`src/rtl/lif_scheduler.sv`:
```
// lif_scheduler
//   Time-multiplexed leaky integrate-and-fire engine. One step request
//   snapshots all input currents, then walks the neurons one per cycle
//   through a single shared update datapath, and finishes with a done pulse
//   that publishes the spike flags of that timestep.
//
// Ports
//   clk        rising-edge clock
//   reset_n    asynchronous active-low reset
//   step       one-cycle timestep request (ignored unless idle)
//   current    per-neuron 8-bit input current, neuron i at [8i+7:8i]
//   busy       high from the accepting edge until the done edge
//   done       one-cycle pulse, NEURONS+1 cycles after the accepting edge
//   spike_vec  spike flags of the last completed timestep
//   rd_idx     readback neuron select
//   rd_state   combinational membrane state of neuron rd_idx
module lif_scheduler #(
  parameter int NEURONS    = 4,
  parameter int THRESH     = 200,
  parameter int LEAK_SHIFT = 1,
  parameter int REFRAC     = 2,
  localparam int IW = (NEURONS > 1) ? $clog2(NEURONS) : 1,
  localparam int RW = (REFRAC > 0) ? $clog2(REFRAC + 1) : 1
) (
  input  logic                      clk,
  input  logic                      reset_n,
  input  logic                      step,
  input  logic [NEURONS-1:0][7:0]   current,
  output logic                      busy,
  output logic                      done,
  output logic [NEURONS-1:0]        spike_vec,
  input  logic [IW-1:0]             rd_idx,
  output logic [7:0]                rd_state
);

  typedef enum logic [1:0] {IDLE, UPDATE, DONE} fsm_t;

  localparam logic [8:0]    TH      = 9'(THRESH);
  localparam logic [RW-1:0] REF_LD  = RW'(REFRAC);
  localparam logic [IW-1:0] LAST_IX = IW'(NEURONS - 1);

  fsm_t                     state_q, state_d;
  logic [IW-1:0]            idx;
  logic [NEURONS-1:0][7:0]  snap;
  logic [NEURONS-1:0][7:0]  mem_st;
  logic [NEURONS-1:0][RW-1:0] refrac;
  logic [NEURONS-1:0]       spike_acc;

  // shared update datapath, operating on neuron idx
  logic [7:0]    cur_st, cur_snap, sat;
  logic [RW-1:0] cur_ref;
  logic [8:0]    sum9;
  logic          fire, in_refrac, last;

  assign cur_st    = mem_st[idx];
  assign cur_snap  = snap[idx];
  assign cur_ref   = refrac[idx];
  assign in_refrac = (cur_ref != '0);
  assign sum9      = {1'b0, cur_snap} + {1'b0, cur_st >> LEAK_SHIFT};
  assign sat       = sum9[8] ? 8'hFF : sum9[7:0];
  assign fire      = ({1'b0, sat} >= TH);
  assign last      = (idx == LAST_IX);

  assign rd_state  = mem_st[rd_idx];

  always_ff @(posedge clk or negedge reset_n) begin
    if (!reset_n) state_q <= IDLE;
    else          state_q <= state_d;
  end

  always_comb begin
    state_d = state_q;
    case (state_q)
      IDLE:    if (step) state_d = UPDATE;
      UPDATE:  if (last) state_d = DONE;
      DONE:    state_d = IDLE;
      default: state_d = IDLE;
    endcase
  end

  always_ff @(posedge clk or negedge reset_n) begin
    if (!reset_n) begin
      idx       <= '0;
      snap      <= '0;
      mem_st    <= '0;
      refrac    <= '0;
      spike_acc <= '0;
      spike_vec <= '0;
      busy      <= 1'b0;
      done      <= 1'b0;
    end else begin
      done <= 1'b0;
      case (state_q)
        IDLE: if (step) begin
          snap <= current;
          idx  <= '0;
          busy <= 1'b1;
        end
        UPDATE: begin
          if (in_refrac) begin
            // refractory: input is dropped, neuron held at rest
            mem_st[idx]    <= '0;
            refrac[idx]    <= cur_ref - 1'b1;
            spike_acc[idx] <= 1'b0;
          end else if (fire) begin
            mem_st[idx]    <= '0;
            refrac[idx]    <= REF_LD;
            spike_acc[idx] <= 1'b1;
          end else begin
            mem_st[idx]    <= sat;
            spike_acc[idx] <= 1'b0;
          end
          idx <= last ? '0 : idx + 1'b1;
        end
        DONE: begin
          done      <= 1'b1;
          spike_vec <= spike_acc;
          busy      <= 1'b0;
        end
        default: ;
      endcase
    end
  end

endmodule

```
`config.mk`:
```
export PLATFORM = ihp-sg13g2
export DESIGN_NAME = lif_scheduler
export DESIGN_NICKNAME = d
export VERILOG_FILES = /design/src/rtl/lif_scheduler.sv
export SDC_FILE = /design/constraint.sdc
export NUM_CORES = 1
export LEC_CHECK = 0
export ABC_AREA = 1
export BUFFER_PORTS_ARGS = -buffer_cell sg13g2_buf_2
export CORE_MARGIN = 20
export CORE_UTILIZATION = 50
export CTS_CLUSTER_SIZE = 5
export DETAILED_ROUTE_END_ITERATION = 7
export PLACE_DENSITY = 0.78
export SLEW_MARGIN = 25
export SYNTH_ARGS = -nofsm -noshare
export SYNTH_HDL_FRONTEND = slang
export SYNTH_SLANG_ARGS = --single-unit
export TNS_END_PERCENT = 50
```
`constraint.sdc`:
```
create_clock -name clk -period 5.6 [get_ports clk]
set_input_delay 0.56 -clock clk [delete_from_list [all_inputs] [get_ports clk]]
set_output_delay 0.56 -clock clk [all_outputs]
set_load 0.02 [all_outputs]
```
Word level (Yosys, flattened, before mapping)
Index checks and enable logic that the tools add are counted.

operators by class
  $add $sub $neg = 3
  $lt $le $gt $ge = 4
  equality and inequality tests = 5
  muxes and demuxes = 32
  bitwise gates (word level) = 8
  reductions and logical operators = 11

operators by type and width
  cell                                                       number
  two-way mux 32 bit                                         2
  two-way mux 8 bit                                          7
  binary-select mux 8 bit (select 2 bit)                     3
  bitwise AND 32 bit                                         1
  bitwise mux 32 bit                                         1
  inverter 32 bit                                            1
  demux 8 bit (select 2 bit)                                 1
  two-way mux 2 bit                                          6
  AND reduction 2 bit                                        5
  adder 8 x 7 -> 9 bit                                       1
  bitwise AND 4 bit                                          2
  bitwise mux 8 bit                                          1
  greater-or-equal comparator 8 bit (second input constant)  1
  two-way mux 4 bit                                          2
  inverter 4 bit                                             2
  OR 4 bit                                                   2
  case mux 2 bit (2 select lines)                            2
  nonzero test 2 bit                                         4
  < comparator 2 x 3 -> 1 bit (second input constant)        2
  binary-select mux 2 bit (select 2 bit)                     1
  demux 2 bit (select 2 bit)                                 1
  equality test 2 bit (second input constant)                2
  inequality test 2 bit (second input constant)              2
  two-way mux 1 bit                                          3
  other kinds (8)                                            8

word-level totals
  bits in registers = 86
  input bits = 37
  output and inout bits = 14
  word-level logic and storage cells = 81

Longest topological paths before layout
Gate-level depths: netlist (run 1).

  word-level depth = 8
  depth in mapped cells = 26

Least setup slack after synthesis (run 1)
No wires, ideal clock.

  kind = flip-flop to flip-flop
  from = reg idx[1]
  to = reg refrac[0] (netlist bit)
  arrival time = 1.888 ns
  slack = 3.593 ns
  stages on the path, launching flop included = 26
  path buffers = 4
  path through = dfrbpq_1 buf_8 nor2_2 buf_8 nand2_2 o21ai_1 nor2_1 xor2_1 o21ai_1 nand2_1 nand2_2 nand2_2 nand2_2 nand2_2 nand2_2 nand2_2 nand2_2 nand2_2 a21oi_2 nand2_2 nand2_2 buf_8 buf_8 nand3_1 nand2_1 nand2_1

on the way
  word-level cells in the longest chain between the ends = 8
  elaborated cells between the ends (all ways) = 23
  those cells by class = 2 x add/sub; 3 x order compare; 12 x mux; 2 x bitwise; 4 x reduce/logical

RTL lines
  element                                                                       line  text
  start, declared                                                               43    logic [IW-1:0] idx;
  start signal, assigned                                                        113   idx <= last ? '0 : idx + 1'b1;
  parallel branches: the longest is 8 deep, another holds adder 8 x 7 -> 9 bit  --
  end signal, assigned by index                                                 103   refrac[idx] <= cur_ref - 1'b1;
  end, declared                                                                 46    logic [NEURONS-1:0][RW-1:0] refrac;

Parallel ways; which one is timed is not known. The select of a mux whose other input is x is not followed.
A chain may end at the register's enable or synchronous reset.

Worst setup path after layout (run 1)
  from = reg idx[0]
  to = reg mem_st[30] (netlist bit)

on the way
  word-level cells in the longest chain between the ends = 8
  elaborated cells between the ends (all ways) = 20
  those cells by class = 1 x add/sub; 3 x order compare; 12 x mux; 2 x bitwise; 2 x reduce/logical

RTL lines
  element                                                                       line  text
  parallel branches: the longest is 7 deep, another holds adder 8 x 7 -> 9 bit  --
  two-way mux 32 bit (*)                                                        100   if (in_refrac) begin
  end signal, assigned by index                                                 110   mem_st[idx] <= sat;
  end, declared                                                                 45    logic [NEURONS-1:0][7:0] mem_st;

Mark *: on every way between the ends. The select of a mux whose other input is x is not followed.

==> impl_metrics.tcl, run 1 <==
set metrics [dict create \
    drv_slew 0 \
    final_cells 633 \
    io_buffer_count 50 \
    synth_area_leaders "dfrbpq_1 (51%), nand2_1 (11%), mux2_1 (6.3%), a21oi_1 (5.4%), nor2_1 (4.5%)" \
    cp_max_fo 8 \
    fmax_mhz 337 \
    core_area_um2 16000 \
    dp_slack_ns 2.68 \
    finalNetCount 662 \
    critPathLaunchType "flip-flop" \
    synth.most_common_cell "nand2_1" \
    ys_ff_latch 86 \
    fin_crit_ns 2.97 \
    synth_compound_gate_area_share_pct 11.5 \
    netlist_top_cells_count "nand2_1 (126), dfrbpq_1 (86), nor2_1 (52), a21oi_1 (50)" \
    synth_warnings 1 \
    via_per_inst 6.31 \
    final_antenna_net_count 0 \
    setup_violations 0 \
    cts.sink_count 86 \
    drive_gt1_share_pct 14.7 \
    top_layer "Metal5" \
    drv_fanout 1 \
    numCtsBuffers 17 \
    grt_setup_unrepaired "no" \
    drt_iter0_drc 317 \
    die_y_um 169 \
    place.gp.congestion 0.523 \
    boundaryPins 51 \
    grt-ovfl-total 0 \
    grt_pass1_wl_mm 25.9 \
    worst_ep_arrival_time_ns 3.18 \
    cts_setup_buffers 0 \
    endpoint_kind "flip-flop" \
    clk_latency_ns 0.34 \
    routed_wl_mm 16.3 \
    die_w_um 169 \
    rows 33 \
    fillers 875 \
    dpl.cell_count 606 \
    status "complete, but fails checks" \
    cts_hold_buf 0 \
    cap_violations 0 \
    h-tree-depth 4 \
    synth_cells 535 \
    synth_flop_cell "dfrbpq_1" \
    synth.distinct_cells 27 \
    grt_pass1_vias 4110 \
    n_tap_cell 0 \
    slew_headroom_pct 86.0 \
    clk_pin_slew_ns 0.03 \
    drc 0 \
    hold_path_class "reg2reg" \
    clock_path_buffers 2 \
    drt_pass1_iterations 5 \
    wl_metal3_mm 7.49 \
    hold_ws_ns 0.289 \
    wl_per_cell_um 25.7 \
    synth.cell_area_um2 8340 \
    area_growth_pct 11.7 \
    tightest_slew_ns 0.351 \
    skew_ns 0.00465 \
    cpMostUsedCell "nand2_2" \
    synth.avg_cell_area_um2 15.6 \
    yosysSeqAreaShare_pct 50.5 \
    syn_nets 572 \
    die_area_um2 28600 \
    clock-root-buffer "buf_4" \
    ff_latch_area_um2 4210 \
    yosys.area.top_type_share_pct 50.5 \
    multi_input_area_um2 3690 \
    finalHoldViolCount 0 \
    synth_xor_xnor_area_share_pct 2.09 \
    cts_resized 0 \
    min_period_over_period_pct 53.1 \
    metal2Wirelength_mm 7.82 \
    path_buf_inv 6 \
    yosysTopAreaCell "dfrbpq_1" \
    muxShareOfSynthArea_pct 6.31 \
    globalRouteTotalUtil_pct 7.92 \
    violations "fanout limit" \
    synthSimpleGateAreaFrac_pct 24.3 \
    diodes 0 \
    final.setup.tns_ns 0 \
    slowest_delay_ns 0.24 \
    required_ns 5.80 \
    cpMaxStageDelayCell "dfrbpq_1" \
    wl_metal4_um 962 \
    synth_comb_area_leader "simple AND/OR/NAND/NOR gates" \
    cts_tree "built" \
    crit_type "reg2reg" \
    vias 3997 \
    initial_core_util_pct 52.0 \
    antenna_found_initial 0 \
    critPathTopFamily "simple AND/OR/NAND/NOR gates" \
    grt_max_degree 17 \
    setup_ws_ns 2.63 \
    dpl.hpwl_mm 12.8 \
]
sequential cells by signal, summed over array words and instances, names as in the netlist:
register	cells
busy	1
done	1
idx	2
mem_st	32
refrac	8
snap	32
spike_acc	4
spike_vec	4
state_q	2
logic make-up (layout without fill, tap and decap cells):
family / after synthesis / in the layout
AND/OR/NAND/NOR: 252 / 252
AO/OA/AOI/OAI: 98 / 98
flip-flops: 86 / 86
buffers and inverters: 58 / 156
multiplexers: 29 / 29
XOR/XNOR: 12 / 12
per-stage QoR:
stage	area, um^2	util [%]
after global routing	9320	58.1
after CTS	9320	58.1
final	9320	58.1
after detailed placement	8870	55.3
after floorplan	8340	-
after global placement	8870	55.3
final cells by class:
cell class,count,share of cell area (%)
Clock buffer,17,4.20
Clock inverter,10,0.584
Inverter,34,2.06
Multi-Input combinational cell,391,39.6
Sequential cell,86,45.2
Timing Repair Buffer,95,8.37
tightest hold or removal path: cells and delay by family, from the launching register on:
family           cells  cell delay (ns)
flip-flops           1             0.18
AND/OR/NAND/NOR      1             0.04
AO/OA/AOI/OAI        1             0.04
final timing paths:
path                       startpoint      endpoint  slack, ns  cells after the start
setup / recovery               idx[0]    mem_st[30]       2.63                     27
hold / removal             mem_st[16]    mem_st[16]       0.29                      2
setup reg to reg               idx[0]    mem_st[30]       2.63                     27
hold reg to reg            mem_st[16]    mem_st[16]       0.29                      2
max in group asynchronous     reset_n      snap[14]       3.96                      6
min in group asynchronous     reset_n  spike_vec[0]       0.41                      1
cell usage in the layout, fill, tap and decap left out, types with 5 or more instances in the layout:
cell type | Yosys | layout
nand2_1 | 126 | 126
dfrbpq_1 | 86 | 86
nor2_1 | 52 | 52
a21oi_1 | 50 | 50
buf_2 | 1 | 50
buf_1 | 18 | 45
inv_1 | 30 | 40
nand3_1 | 30 | 30
mux2_1 | 29 | 29
a22oi_1 | 23 | 23
o21ai_1 | 19 | 19
buf_8 | 4 | 16
nand2_2 | 15 | 15
nand4_1 | 10 | 10
nor2b_1 | 8 | 8
xnor2_1 | 7 | 7
xor2_1 | 5 | 5
routing by layer:
| layer | vias to the layer above | track usage [%] |
|---|---|---|
| Metal1 | 2050 | - |
| Metal2 | 1769 | 19.1 |
| Metal3 | 174 | 12.9 |
| Metal4 | 4 | 0.384 |
| Metal5 | - | 0 |
Power of run 1 is not shown: default switching activity piles up to over one toggle a cycle in this logic, so the estimate is an artifact.
==> inputs of run 2 (changes only) <==
ABC_AREA = 0   (was 1)
clock period = 2.9 ns   (was 5.6 ns; I/O delays follow)
==> run 2 against run 1 <==
Net effect: the flow still finishes with violations (fanout limit); critical path type unchanged; via count decreased by 23%; setup slack got worse by 2.2 ns; routed wire length decreased by 12%; die area decreased by 1.1%.
==> impl_metrics.tcl, run 2 <==
set metrics [dict create \
    status "complete, but fails checks" \
    violations "fanout limit" \
    fin_crit_ns 2.49 \
    io_buffer_count 50 \
    wl_per_cell_um 31.4 \
    clock-root-buffer "buf_4" \
    hold_path_class "in2reg" \
    core_area_um2 15900 \
    crit_type "reg2reg" \
    area_growth_pct 8.88 \
    synth.cell_area_um2 8220 \
    fmax_mhz 402 \
    critPathLaunchType "flip-flop" \
    metal2Wirelength_mm 7.36 \
    boundaryPins 51 \
    tightest_slew_ns 0.583 \
    synth_cells 366 \
    rows 33 \
    antenna_found_initial 0 \
    drc 0 \
    initial_core_util_pct 51.6 \
    synth_area_leaders "dfrbpq_1 (51%), mux2_1 (13%), mux4_1 (12%), nand2_1 (4.2%), o21ai_1 (4.0%)" \
    place.gp.congestion 0.496 \
    drive_gt1_share_pct 17.2 \
    wl_metal3_mm 6.20 \
    clock_path_buffers 2 \
    slew_headroom_pct 76.7 \
    wl_metal4_um 658 \
    n_tap_cell 0 \
    die_w_um 168 \
    drv_slew 0 \
    die_y_um 168 \
    post-route-util_pct 56.2 \
    via_per_inst 6.77 \
    final_cell_mix "dfrbpq_1 (86), mux2_1 (58), buf_2 (52)" \
    grt_setup_unrepaired "no" \
    hold_ws_ns 0.144 \
    final_antenna_net_count 0 \
    dpl.cell_count 426 \
    diodes 0 \
    ys_ff_latch 86 \
    synth.most_common_cell "dfrbpq_1" \
    endpoint_kind "flip-flop" \
    globalRouteTotalUtil_pct 7.03 \
    synth_warnings 1 \
    syn_nets 403 \
    routed_wl_mm 14.2 \
    cts_setup_buffers 0 \
    vias 3068 \
    netlist_top_cells_count "dfrbpq_1 (86), mux2_1 (58), nand2_1 (48), o21ai_1 (36), mux4_1 (25)" \
    synth_flop_cell "dfrbpq_1" \
    setup_violations 0 \
    cts_resized 0 \
    synth.avg_cell_area_um2 22.5 \
    reg.largest.list "mem_st: 32 flops, snap: 32 flops, refrac: 8 flops" \
    synth.distinct_cells 34 \
    layout_commonest_cell "dfrbpq_1" \
    clk_latency_ns 0.33 \
    grt_max_degree 17 \
    cp_max_fo 8 \
    final.setup.tns_ns 0 \
    grt_pass1_wl_mm 22.3 \
    finalHoldViolCount 0 \
    skew_ns 0.00304 \
    yosys.area.top_type_share_pct 51.3 \
    cts_tree "built" \
    worst_ep_arrival_time_ns 2.69 \
    clk_pin_slew_ns 0.03 \
    dpl.hpwl_mm 11.0 \
    numCtsBuffers 17 \
    min_period_over_period_pct 85.8 \
    cts.sink_count 86 \
    finalNetCount 482 \
    final_cells 453 \
    yosysTopAreaCell "dfrbpq_1" \
    required_ns 3.10 \
    cts_hold_buf 0 \
    drt_iter0_drc 191 \
    grt_pass1_vias 3315 \
    drv_fanout 1 \
    die_area_um2 28300 \
    h-tree-depth 4 \
    grt-ovfl-total 0 \
    cap_violations 0 \
    top_layer "Metal5" \
    yosysSeqAreaShare_pct 51.3 \
    drt_pass1_iterations 4 \
]
run 2: cell types whose count changed in the layout (fill, tap and decap cells not counted), sizes merged, moves of 8 or more:
cell and change:
a21oi -44, buf -12, mux2 +30, nand2 -91, o21ai +17, inv -24, mux4 +25, nor2 -42
nand3 -27, a22oi -17, nand4 -8
run 2: kinds of logic after synthesis:
family	count (synthesis)	synth area share, %
XOR/XNOR	13	2.30
flip-flops	86	51.3
AND/OR/NAND/NOR	95	9.52
multiplexers	84	24.6
AO/OA/AOI/OAI	55	6.47
buffers and inverters	33	5.81
run 2: through the flow:
stage | instance area (um^2) | worst slack, ns
2_1_floorplan | 8220 | 1.13
3_3_place_gp | 8500 | 0.579
3_5_place_dp | 8500 | 0.464
4_1_cts | 8950 | 0.426
5_1_grt | 8950 | 0.249
6_report | 8950 | 0.412
run 2: cell type report:
cell class | count | area [um^2]
inverters | 10 | 56.2
multi-input cells | 247 | 3530
clock inverters | 10 | 54.4
clock buffers | 17 | 392
flip-flops and latches | 86 | 4210
fillers | 797 | 6980
repair buffers | 83 | 704
run 2: layer usage:
layer	GRT usage, %	up-vias
Metal5	0	-
Metal4	0.435	6
Metal3	11.4	101
Metal2	17.0	1394
Metal1	-	1567
run 2: final timing paths:
kind,startpoint,endpoint,slack (ns),depth (start not counted)
max in group asynchronous,reset_n,spike_acc[1],1.98,4
hold reg to reg,mem_st[8],mem_st[8],0.30,2
setup / recovery,idx[1],mem_st[21],0.41,11
min in group asynchronous,reset_n,snap[2],0.19,1
setup reg to reg,idx[1],mem_st[21],0.41,11
hold / removal,current[0],snap[0],0.14,2
run 2: critical path, stage by stage, from the launching register on:
cell and delay (ns):
dfrbpq_1 0.39, buf_4 0.24, mux4_1 0.32, xnor2_1 0.16, nor3_1 0.20, a21oi_1 0.17, mux2_1 0.19, nand2_2 0.11
and2_1 0.16, buf_1 0.14, buf_1 0.16, o21ai_1 0.11
Power of run 2 is left out for the same reason.
==> inputs of run 3 (changes only) <==
ABC_CLOCK_PERIOD_IN_PS = 2900   (was unset)
GPL_TIMING_DRIVEN = 0   (was unset)
==> run 3 against run 2 <==
Net effect: the run still ends with fanout limit unresolved; worst hold slack got worse by 0.0082 ns; sequential share of layout area fell by 1.7 points; maximum frequency fell by 5.7%; register-to-register slack got worse by 0.15 ns; cell count rose by 3.1%; first-iteration DRC count rose by 10%; non-clock buffer count rose by 14; die area did not move; critical path type unchanged; largest cell class unchanged.
==> impl_metrics.tcl, run 3 (synthesized netlist as in run 2, its figures left out) <==
set metrics [dict create \
    clk_pin_slew_ns 0.04 \
    place.gp.congestion 0.487 \
    final_antenna_net_count 0 \
    final_cell_mix "dfrbpq_1 (86), mux2_1 (58), buf_2 (49)" \
    wl_metal3_mm 6.57 \
    wl_per_cell_um 32.5 \
    cap_violations 0 \
    die_area_um2 28300 \
    die_y_um 168 \
    crit_type "reg2reg" \
    routed_wl_mm 15.2 \
    drv_fanout 1 \
    antenna_found_initial 0 \
    vias 3138 \
    globalRouteTotalUtil_pct 7.50 \
    status "complete, but fails checks" \
    via_per_inst 6.72 \
    endpoint_kind "flip-flop" \
    fillers 775 \
    tightest_slew_ns 0.430 \
    boundaryPins 51 \
    cts_resized 0 \
    violations "fanout limit" \
    drc 0 \
    min_path_cells 2 \
    hold_path_class "in2reg" \
    h-tree-depth 4 \
    grt-ovfl-total 0 \
    grt_max_degree 17 \
    rows 33 \
    diodes 0 \
    final.setup.tns_ns 0 \
    finalNetCount 496 \
    reg2regPathDepth 14 \
    numCtsBuffers 17 \
    drt_iter0_drc 211 \
    metal2Wirelength_mm 8.08 \
    critPathLaunchType "flip-flop" \
    setup_violations 0 \
    dpl.hpwl_mm 11.4 \
    fin_crit_ns 2.64 \
    grt_pass1_vias 3416 \
    die_w_um 168 \
    skew_ns 0.00667 \
    required_ns 3.10 \
    cts_tree "built" \
    min_period_over_period_pct 91.0 \
    cp_max_fo 8 \
    worst_ep_arrival_time_ns 2.84 \
    grt_pass1_wl_mm 23.6 \
    cts_hold_buf 0 \
    drive_gt1_share_pct 18.2 \
    area_growth_pct 13.0 \
    clk_latency_ns 0.34 \
    drv_slew 0 \
    cts_setup_buffers 0 \
    initial_core_util_pct 51.6 \
    fmax_mhz 379 \
    grt_setup_unrepaired "no" \
    cts.sink_count 86 \
    io_buffer_count 48 \
    n_tap_cell 0 \
    reg.largest.list "mem_st: 32 flops, snap: 32 flops, refrac: 8 flops" \
    drt_pass1_iterations 4 \
    wl_metal4_um 549 \
    core_area_um2 15900 \
    slew_headroom_pct 82.8 \
    clock-root-buffer "buf_4" \
    layout_commonest_cell "dfrbpq_1" \
    clock_path_buffers 2 \
    finalHoldViolCount 0 \
]
## run 3: cell types whose count changed in the layout (fill, tap and decap cells not counted), sizes merged
cell / previous run / this run
buf: 100 / 114
## run 3: per-stage QoR
step,worst slack [ns],area (um^2),cells,util (%),hold WS [ns]
floorplan,1.13,8220,366,-,0.262
global placement,0.855,8650,414,54.3,0.274
detailed placement,0.249,8840,440,55.5,0.282
CTS,0.247,9290,467,58.3,0.124
global route,0.0783,9290,467,58.3,0.102
finish,0.262,9290,467,58.3,0.136
## run 3: per-layer routing
metal | part of all wire [%] | GRT usage (%)
Metal2 | 53 | 18.8
Metal3 | 43 | 11.8
Metal4 | 3.6 | 0.226
Metal5 | 0 | 0
## run 3: worst max-delay path: stages, from the launching register on
cell and delay (ns):
dfrbpq_1 0.22, buf_16 0.10, buf_16 0.07, buf_1 0.31, mux4_1 0.36, xor2_1 0.14, and3_2 0.14, a22oi_1 0.09
nand3b_1 0.16, or4_1 0.32, and2_1 0.12, buf_8 0.09, buf_16 0.07, buf_1 0.16, o21ai_1 0.13
## run 3: layout make-up
| cell class | count | area, um^2 | share of cell area (%) |
|---|---|---|---|
| repair buffers | 74 | 624 | 6.72 |
| multi-input cells | 247 | 3530 | 38.0 |
| flip-flops and latches | 86 | 4210 | 45.4 |
| clock inverters | 10 | 54.4 | 0.586 |
| inverters | 10 | 56.2 | 0.606 |
| plain buffers | 23 | 421 | 4.53 |
| clock buffers | 17 | 392 | 4.22 |
## run 3: final timing paths
kind                                     end  slack [ns]   startpoint
min in group asynchronous         mem_st[27]        0.30      reset_n
worst max register to register    mem_st[26]        0.26       idx[1]
worst min-delay path                snap[20]        0.14  current[20]
worst max-delay path              mem_st[26]        0.26       idx[1]
max in group asynchronous       spike_vec[1]        2.01      reset_n
worst min register to register     mem_st[0]        0.29    mem_st[0]
Power of run 3 is left out for the same reason.
